[config.mk]
export PLATFORM = asap7
export DESIGN_NAME = softreg_responder
export DESIGN_NICKNAME = d
export VERILOG_FILES = /design/src/rtl/softreg_pkg.sv /design/src/rtl/softreg_regfile.sv /design/src/rtl/softreg_responder.sv
export SDC_FILE = /design/constraint.sdc
export NUM_CORES = 2
export LEC_CHECK = 0
export BUFFER_PORTS_ARGS = -buffer_cell BUFx4_ASAP7_75t_R
export CORE_AREA = 1 1 40.4 40.6
export CORNER = WC
export CTS_CLUSTER_SIZE = 16
export DETAILED_ROUTE_END_ITERATION = 16
export DIE_AREA = 0 0 41.4 41.6
export GPL_ROUTABILITY_DRIVEN = 0
export PLACE_DENSITY = 0.8
export SYNTH_ARGS = -nofsm -noshare
export SYNTH_HDL_FRONTEND = slang
export SYNTH_HIERARCHICAL = 1
export SYNTH_MINIMUM_KEEP_SIZE = 0
export SYNTH_SLANG_ARGS = --single-unit
[constraint.sdc]
# times in ps, capacitances in fF
create_clock -name clock -period 950 [get_ports clock]
set_clock_uncertainty 5 [all_clocks]
set_input_delay 47.5 -clock clock [delete_from_list [all_inputs] [get_ports clock]]
set_output_delay 47.5 -clock clock [all_outputs]
set_load 5 [all_outputs]
[src/rtl/softreg_pkg.sv]
// Shared definitions for the softreg responder and its register file.
//   - FSM state encoding (IDLE / RESP) as legacy-compatible constants
//   - Width of the saturating error counter exposed through the status register
//   - Value returned for reads of illegal addresses
//   - Saturating increment helper for the error counter
package softreg_pkg;

    typedef logic [0:0] state_t;

    localparam state_t ST_IDLE = 1'b0;
    localparam state_t ST_RESP = 1'b1;

    localparam int STATUS_ERR_WIDTH = 16;

    localparam int ILLEGAL_READ_VALUE = 0;

    // Counter sticks at all-ones instead of wrapping back to zero.
    function automatic logic [STATUS_ERR_WIDTH-1:0] err_sat_inc(
        input logic [STATUS_ERR_WIDTH-1:0] cnt
    );
        return (&cnt) ? cnt : cnt + STATUS_ERR_WIDTH'(1);
    endfunction

endpackage

[src/rtl/softreg_regfile.sv]
// Register file behind the softreg responder.
//   clock      : rising-edge clock
//   reset      : synchronous active-low clear of every register
//   wr_en      : write strobe for wr_index/wr_data
//   wr_index   : register written when wr_en is high
//   wr_data    : data written
//   rd_index   : combinational read index
//   rd_data    : contents of register rd_index (0 when out of range)
//   regs_flat  : all registers, reg i at [i*DATA_WIDTH +: DATA_WIDTH]
module softreg_regfile
    import softreg_pkg::*;
#(
    parameter int NUM_REGS   = 16,
    parameter int DATA_WIDTH = 64,
    parameter int IDX_WIDTH  = 4
) (
    input  logic                           clock,
    input  logic                           reset,
    input  logic                           wr_en,
    input  logic [IDX_WIDTH-1:0]           wr_index,
    input  logic [DATA_WIDTH-1:0]          wr_data,
    input  logic [IDX_WIDTH-1:0]           rd_index,
    output logic [DATA_WIDTH-1:0]          rd_data,
    output logic [NUM_REGS*DATA_WIDTH-1:0] regs_flat
);

    logic [DATA_WIDTH-1:0] mem [NUM_REGS];

    always_ff @(posedge clock) begin
        if (!reset) begin
            for (int i = 0; i < NUM_REGS; i++) begin
                mem[i] <= '0;
            end
        end else if (wr_en) begin
            mem[wr_index] <= wr_data;
        end
    end

    // For non-power-of-two register counts the index can name a missing
    // register; return zero rather than an undefined array element.
    assign rd_data = (32'(rd_index) < NUM_REGS) ? mem[rd_index] : '0;

    for (genvar g = 0; g < NUM_REGS; g++) begin : g_flat
        assign regs_flat[g*DATA_WIDTH +: DATA_WIDTH] = mem[g];
    end

endmodule

[src/rtl/softreg_responder.sv]
// Softreg responder: host-facing request/response front end for a small
// register file, with a status register that reports illegal accesses.
//   clock / reset                 : rising-edge clock, synchronous active-low reset
//   io_softreg_req_*              : host request (valid/ready, addr, wdata, wr)
//   io_softreg_resp_*             : read response (valid/ready, rdata)
//   regs_out                      : flat view of every register
//   wr_pulse / wr_index           : one-cycle strobe and index per committed write
// Address NUM_REGS is the status register (reads return the error count,
// writes clear it); any higher address is illegal and bumps the count.
module softreg_responder
    import softreg_pkg::*;
#(
    parameter int ADDR_WIDTH = 32,
    parameter int DATA_WIDTH = 64,
    parameter int NUM_REGS   = 16
) (
    input  logic                           clock,
    input  logic                           reset,
    input  logic                           io_softreg_req_valid,
    output logic                           io_softreg_req_ready,
    input  logic [ADDR_WIDTH-1:0]          io_softreg_req_bits_addr,
    input  logic [DATA_WIDTH-1:0]          io_softreg_req_bits_wdata,
    input  logic                           io_softreg_req_bits_wr,
    output logic                           io_softreg_resp_valid,
    input  logic                           io_softreg_resp_ready,
    output logic [DATA_WIDTH-1:0]          io_softreg_resp_bits_rdata,
    output logic [NUM_REGS*DATA_WIDTH-1:0] regs_out,
    output logic                           wr_pulse,
    output logic [7:0]                     wr_index
);

    localparam int IDX_WIDTH = $clog2(NUM_REGS);

    // One extra bit keeps the comparison exact even when NUM_REGS does not
    // fit in ADDR_WIDTH bits; the full address always takes part.
    localparam logic [ADDR_WIDTH:0] NUM_REGS_EXT = (ADDR_WIDTH+1)'(NUM_REGS);

    state_t                      state;
    logic [STATUS_ERR_WIDTH-1:0] err_cnt;
    logic [DATA_WIDTH-1:0]       rdata;

    logic [ADDR_WIDTH:0]   addr_ext;
    logic                  addr_in_range;
    logic                  addr_is_status;
    logic                  addr_illegal;
    logic [IDX_WIDTH-1:0]  reg_index;
    logic                  accept;
    logic                  reg_wr_en;
    logic [DATA_WIDTH-1:0] reg_rd_data;
    logic [DATA_WIDTH-1:0] read_value;

    assign addr_ext       = {1'b0, io_softreg_req_bits_addr};
    assign addr_in_range  = addr_ext < NUM_REGS_EXT;
    assign addr_is_status = addr_ext == NUM_REGS_EXT;
    assign addr_illegal   = !addr_in_range && !addr_is_status;
    assign reg_index      = io_softreg_req_bits_addr[IDX_WIDTH-1:0];

    // Ready is masked by reset so the host never sees a request taken while
    // the responder is being cleared.
    assign io_softreg_req_ready = reset && (state == ST_IDLE);
    assign accept               = io_softreg_req_valid && io_softreg_req_ready;
    assign reg_wr_en            = accept && io_softreg_req_bits_wr && addr_in_range;

    softreg_regfile #(
        .NUM_REGS   (NUM_REGS),
        .DATA_WIDTH (DATA_WIDTH),
        .IDX_WIDTH  (IDX_WIDTH)
    ) u_regfile (
        .clock     (clock),
        .reset     (reset),
        .wr_en     (reg_wr_en),
        .wr_index  (reg_index),
        .wr_data   (io_softreg_req_bits_wdata),
        .rd_index  (reg_index),
        .rd_data   (reg_rd_data),
        .regs_flat (regs_out)
    );

    // Read data source chosen by address class.
    always_comb begin
        read_value = DATA_WIDTH'(ILLEGAL_READ_VALUE);
        if (addr_in_range) begin
            read_value = reg_rd_data;
        end else if (addr_is_status) begin
            read_value = DATA_WIDTH'(err_cnt);
        end
    end

    always_ff @(posedge clock) begin
        if (!reset) begin
            state    <= ST_IDLE;
            err_cnt  <= '0;
            rdata    <= '0;
            wr_pulse <= 1'b0;
            wr_index <= '0;
        end else begin
            wr_pulse <= 1'b0;
            case (state)
                ST_IDLE: begin
                    if (accept) begin
                        if (io_softreg_req_bits_wr) begin
                            if (addr_in_range) begin
                                wr_pulse <= 1'b1;
                                wr_index <= 8'(reg_index);
                            end else if (addr_is_status) begin
                                err_cnt <= '0;
                            end else begin
                                err_cnt <= err_sat_inc(err_cnt);
                            end
                        end else begin
                            rdata <= read_value;
                            state <= ST_RESP;
                            if (addr_illegal) begin
                                err_cnt <= err_sat_inc(err_cnt);
                            end
                        end
                    end
                end
                ST_RESP: begin
                    if (io_softreg_resp_ready) begin
                        state <= ST_IDLE;
                    end
                end
            endcase
        end
    end

    assign io_softreg_resp_valid      = (state == ST_RESP);
    assign io_softreg_resp_bits_rdata = rdata;

endmodule

== Yosys cells after proc, flatten, opt, wreduce, memory -nomap -nowiden ==
Memories as Yosys holds them, arrays and structs flattened.
Cells that the tools add are included.
Word-level totals
  bits in registers: 86
  latch bits: 0
  bits in writable memories: 1024
  ROM bits: 0
  bits of input ports: 101
  output and inout bits: 1099
  logic and storage cells: 47
  memories kept: 1
Operators by class
  add/sub/neg operators: 1
  multipliers: 0
  divide/modulo/power cells: 0
  $lt $le $gt $ge: 1
  equality and inequality tests: 2
  shifts and indexed selects: 0
  multiplexer cells: 19
  bitwise logic cells: 4
  reduce and logical (&&, ||, !) cells: 14
Memory list
  u_regfile.mem: depth 16, width 64, read ports 17, clocked after Yosys merged registers in 0, wr ports 16, RTL line softreg_regfile.sv:27  | logic [DATA_WIDTH-1:0] mem [NUM_REGS];
Operators by type and width (number)
  $mux 64: 2
  $mux 16: 6
  $reduce_or 64->1: 1
  $eq 32x5->1 const B: 1
  $lt 32x5->1 const B: 1
  $add 16x1->16 const B: 1
  $reduce_and 16->1: 1
  $mux 1: 9
  $reduce_and 4->1: 2
  $logic_and 1x1->1: 5
  $mux 4: 1
  $not 1->1: 4
  $reduce_or 4->1: 1
  $reduce_and 3->1: 1
  $logic_not 1->1: 2
  $ne 2x2->1 const B: 1
  $pmux 1 s2: 1
  $reduce_bool 2->1: 1

== Depth between registers and ports, before layout ==
  depth in word-level cells: 10
  gate-level depth with buffers: 12
  gate-level depth less buffers: 9

== Cells and area by module ==
Netlist, hierarchy kept.
By module, submodules not included
  softreg_regfile: times used 1, cells an instance 5960, area each 714.799 sq um, seq. area each 298.598 sq um
  softreg_responder: times used 1, cells an instance 492, area each 61.134 sq um, seq. area each 25.078 sq um

== Worst setup path after synthesis ==
Ideal clock, no wire load.
  path kind: input port to flip-flop
  start point: input io_softreg_req_bits_addr[24]
  end point: memory u_regfile.mem[6][10]
  library setup time: 9.2 ps
  data arrival time: 605.9 ps
  data required time: 935.8 ps
  setup slack: 329.9 ps
  stages on the path: 12
  path through: OR4x1 -> OR3x1 -> OR4x1 -> OR2x2 -> INVx1 -> BUFx12f -> NAND2x2 -> OR5x2 -> BUFx12f -> BUFx12f -> AND3x1 -> AO21x2
RTL lines
  start, declared: RTL line softreg_responder.sv:21  | input logic [ADDR_WIDTH-1:0] io_softreg_req_bits_addr,
  end, declared: RTL line softreg_regfile.sv:27

==> metrics.txt <==
# TYPE chip_impl_metric gauge
chip_impl_info{name="run_status",value="finished, final reports clean"} 1
chip_impl_metric{name="buffer_ports.inserted",unit=""} 1195
chip_impl_metric{name="track_usage",unit="%"} 19.31
chip_impl_info{name="layout_commonest_cell",value="BUFx4_ASAP7_75t_R"} 1
chip_impl_info{name="worstSetupStartpointType",value="flip-flop"} 1
chip_impl_metric{name="gr-total-overflow",unit=""} 0
chip_impl_metric{name="die-area",unit="mm2"} 0.001722
chip_impl_metric{name="layout_stage_area_growth_over_the_synthesis_result",unit="%"} 16.06
chip_impl_metric{name="grtUsagem4",unit="%"} 9.203
chip_impl_metric{name="htree_levels",unit=""} 3
chip_impl_metric{name="layout-drive-gt1-share",unit="%"} 35.49
chip_impl_metric{name="final-max-slew-violation-count",unit=""} 0
chip_impl_metric{name="dp_hpwl",unit="um"} 20030
chip_impl_metric{name="synthesized_flop_and_latch_total",unit=""} 1110
chip_impl_metric{name="preCtsSetupSlack",unit="ps"} 127.9
chip_impl_metric{name="antenna_left",unit=""} 0
chip_impl_metric{name="power.leakage",unit="nW"} 14900
chip_impl_metric{name="synthDistinctLibCells",unit=""} 40
chip_impl_metric{name="pwr_density_cell",unit="mW/mm2"} 2361
chip_impl_info{name="synth_ff_type",value="DFFHQNx1_ASAP7_75t_R"} 1
chip_impl_info{name="worst_setup_path_end_kind",value="flip-flop"} 1
chip_impl_metric{name="synthArstFlopShare",unit="%"} 0
chip_impl_metric{name="syn_inst",unit=""} 6452
chip_impl_metric{name="area_of_the_mapped_netlist",unit="um2"} 775.9
chip_impl_metric{name="post_cts_resized",unit=""} 0
chip_impl_metric{name="pin_count",unit=""} 1200
chip_impl_info{name="cts_tree",value="done"} 1
chip_impl_metric{name="final_core_util",unit="%"} 58.03
chip_impl_metric{name="total_of_max_cap_violations",unit=""} 0
chip_impl_metric{name="route.detailed.drc",unit=""} 0
chip_impl_metric{name="vias_in_the_first_global_route",unit=""} 58510
chip_impl_info{name="crit_start",value="io_softreg_resp_valid$_SDFF_PN0_"} 1
chip_impl_info{name="launch_instance_of_the_worst_min_delay_path",value="io_softreg_resp_ready"} 1
chip_impl_metric{name="drt-vias-per-instance",unit=""} 8.950
chip_impl_metric{name="clock_pin_transition_on_the_worst_setup_and_hold_timing_paths",unit="ps"} 21
chip_impl_info{name="rsz_0062_raised_after_global_routing",value="false"} 1
chip_impl_metric{name="insertedDiodeCount",unit=""} 0
chip_impl_metric{name="synthesis.yosys.warnings",unit=""} 33
chip_impl_metric{name="firstDrtPassIters",unit=""} 6
chip_impl_metric{name="cts_setup_buffers",unit=""} 0
chip_impl_metric{name="tmin_final",unit="ps"} 833.0
chip_impl_metric{name="gr-usage-m3",unit="%"} 38.17
chip_impl_info{name="ctsRootBufferMaster",value="BUFx8_ASAP7_75t_R"} 1
chip_impl_metric{name="detail_route.iter0.violations",unit=""} 2539
chip_impl_metric{name="fp.dieW",unit="um"} 41.40
chip_impl_metric{name="clock_path_buffers",unit=""} 3
chip_impl_metric{name="n_fill_cell",unit=""} 7850
chip_impl_metric{name="fin_nets",unit=""} 7454
chip_impl_info{name="crit_type",value="flip-flop to flip-flop"} 1
chip_impl_metric{name="crit_arrival",unit="ps"} 965
chip_impl_metric{name="final.period_utilization",unit="%"} 87.69
chip_impl_metric{name="detail_route.wirelength",unit="um"} 29210
chip_impl_metric{name="tritoncts_num_sinks",unit=""} 1110
chip_impl_metric{name="via_count",unit=""} 69150
chip_impl_metric{name="dieHeight",unit="um"} 41.60
chip_impl_metric{name="worst_ep_required_time",unit="ps"} 1082
chip_impl_metric{name="hold_viol_final",unit=""} 0
chip_impl_metric{name="worst_vdd_rail_ir_drop",unit="V"} 0.001267
chip_impl_metric{name="clock_latency",unit="ps"} 162
chip_impl_metric{name="drt_wl_cell",unit="um"} 3.781
chip_impl_metric{name="fmaxAchievable",unit="MHz"} 1200
chip_impl_metric{name="cts_made_buffers",unit=""} 79
chip_impl_metric{name="postLayoutSetupSlackWorst",unit="ps"} 117.0
chip_impl_metric{name="count_of_standard_cell_rows",unit=""} 146
chip_impl_metric{name="timing.slew.headroom",unit="%"} 4.944
chip_impl_metric{name="total_power",unit="mW"} 2.126
chip_impl_metric{name="hold_ws",unit="ps"} 15.12
chip_impl_metric{name="start_util",unit="%"} 50.00
chip_impl_metric{name="critPathMaxFanout",unit=""} 25
chip_impl_metric{name="grt_start_max_net_pins",unit=""} 117
chip_impl_metric{name="setup_violations",unit=""} 0
chip_impl_metric{name="synth.yosys.seq_area_share",unit="%"} 41.71
chip_impl_metric{name="fin_setup_tns",unit="ps"} 0
chip_impl_metric{name="tightest_slew",unit="ps"} 304.2
chip_impl_info{name="layout_common_cells",value="BUFx4_ASAP7_75t_R (1192), INVx1_ASAP7_75t_R (1126), DFFHQNx1_ASAP7_75t_R (1110), AND3x1_ASAP7_75t_R (1036), AO21x1_ASAP7_75t_R (805)"} 1
chip_impl_metric{name="floorplan.core_area",unit="mm2"} 0.001552
chip_impl_metric{name="ctsHoldBuffers",unit=""} 145
chip_impl_info{name="rr_startpoint",value="io_softreg_resp_valid$_SDFF_PN0_"} 1
chip_impl_metric{name="wire_length_of_the_first_global_routing_pass",unit="um"} 39570
chip_impl_metric{name="grt_util_m2",unit="%"} 41.39
chip_impl_info{name="min_path_type",value="input pin to flip-flop"} 1
chip_impl_info{name="grt_most_used_layer",value="M2"} 1
chip_impl_metric{name="avgSynthCellArea",unit="um2"} 0.1203
state kept, by name (all words and copies together), names as in the netlist:
register                    count
io_softreg_resp_valid           1
u_regfile/mem                1024
err_cnt                        16
wr_index                        4
io_softreg_resp_bits_rdata     64
wr_pulse                        1
through the flow:
step,area [um2],std cells
floorplan,776.1,6455
global placement,863.1,7493
detailed placement,863.1,7493
CTS,900.5,7726
global route,900.5,7726
finish,900.5,7726
cell families after synthesis:
logic type                count (synthesis)  synth area share (%)
AOI/OAI and AO/OA                      1813                 24.37
DFF                                    1110                 41.71
buffers and inverters                  1773                 13.85
other                                     1              0.005637
xor gates and xnor gates                  1               0.02067
and+or+nand+nor                        1754                 20.04
layout make-up:
| type | count | area [um2] | share of cell area [%] |
|---|---|---|---|
| flip-flops and latches | 1110 | 323.7 | 35.94 |
| inverters | 1127 | 49.34 | 5.479 |
| clock inverters | 5 | 1.983 | 0.2202 |
| clock buffers | 83 | 24.86 | 2.761 |
| repair buffers | 1463 | 145.1 | 16.11 |
| tie cells | 4 | 0.1750 | 0.01943 |
| well taps | 366 | 10.67 | 1.185 |
| multi-input cells | 3568 | 344.7 | 38.28 |
final timing paths:
path	cells past startpoint	slack, ps	to
min	6	15	io_softreg_resp_valid$_SDFF_PN0_
max	9	117	u_regfile/mem[10][28]$_SDFFCE_PN0P_
max reg2reg	9	117	u_regfile/mem[10][28]$_SDFFCE_PN0P_
min reg2reg	1	86	err_cnt[15]$_SDFFE_PN0P_
synth_stat cells (5+ instances only):
cell | count | area share [%]
AND2x2_ASAP7_75t_R | 121 | 1.4
AND3x1_ASAP7_75t_R | 1036 | 12
AND4x1_ASAP7_75t_R | 5 | 0.066
AO21x1_ASAP7_75t_R | 805 | 9.1
AO21x2_ASAP7_75t_R | 226 | 3.0
AO221x1_ASAP7_75t_R | 12 | 0.23
AO22x1_ASAP7_75t_R | 48 | 0.81
AO32x1_ASAP7_75t_R | 24 | 0.36
BUFx12f_ASAP7_75t_R | 23 | 0.78
BUFx2_ASAP7_75t_R | 395 | 3.7
BUFx3_ASAP7_75t_R | 154 | 1.7
BUFx4f_ASAP7_75t_R | 30 | 0.45
BUFx6f_ASAP7_75t_R | 43 | 0.81
DFFHQNx1_ASAP7_75t_R | 1110 | 42
INVx1_ASAP7_75t_R | 1127 | 6.4
NAND2x1_ASAP7_75t_R | 515 | 5.8
NOR2x1_ASAP7_75t_R | 11 | 0.12
OA211x2_ASAP7_75t_R | 521 | 7.8
OA21x2_ASAP7_75t_R | 39 | 0.51
OA33x2_ASAP7_75t_R | 128 | 2.4
OAI21x1_ASAP7_75t_R | 6 | 0.090
OR2x2_ASAP7_75t_R | 9 | 0.10
OR3x1_ASAP7_75t_R | 11 | 0.12
OR4x1_ASAP7_75t_R | 23 | 0.30
OR5x1_ASAP7_75t_R | 5 | 0.075
where the power goes:
group / total, mW / switching, mW / internal (mW)
Combinational: 0.184 / 0.102 / 0.0704
Clock: 0.845 / 0.402 / 0.443
Sequential: 1.10 / 0.000512 / 1.09
Total: 2.13 / 0.504 / 1.61
worst max-delay path: stages, from the launching register on:
cell                  delay [ps]
DFFHQNx1_ASAP7_75t_R         112
AND3x1_ASAP7_75t_R           105
NAND2x1_ASAP7_75t_R           65
OR2x2_ASAP7_75t_R             69
INVx1_ASAP7_75t_R             78
NAND2x2_ASAP7_75t_R           45
OR5x2_ASAP7_75t_R            149
BUFx6f_ASAP7_75t_R            63
AND3x1_ASAP7_75t_R            47
AO21x2_ASAP7_75t_R            39
routing by layer:
layer	share of wire (%)	routed length (um)
M7	0	0
M6	0.027	8
M5	5.5	1594
M4	19	5601
M3	46	13410
M2	29	8599
No activity file was read; power rests on OpenSTA's default activity.
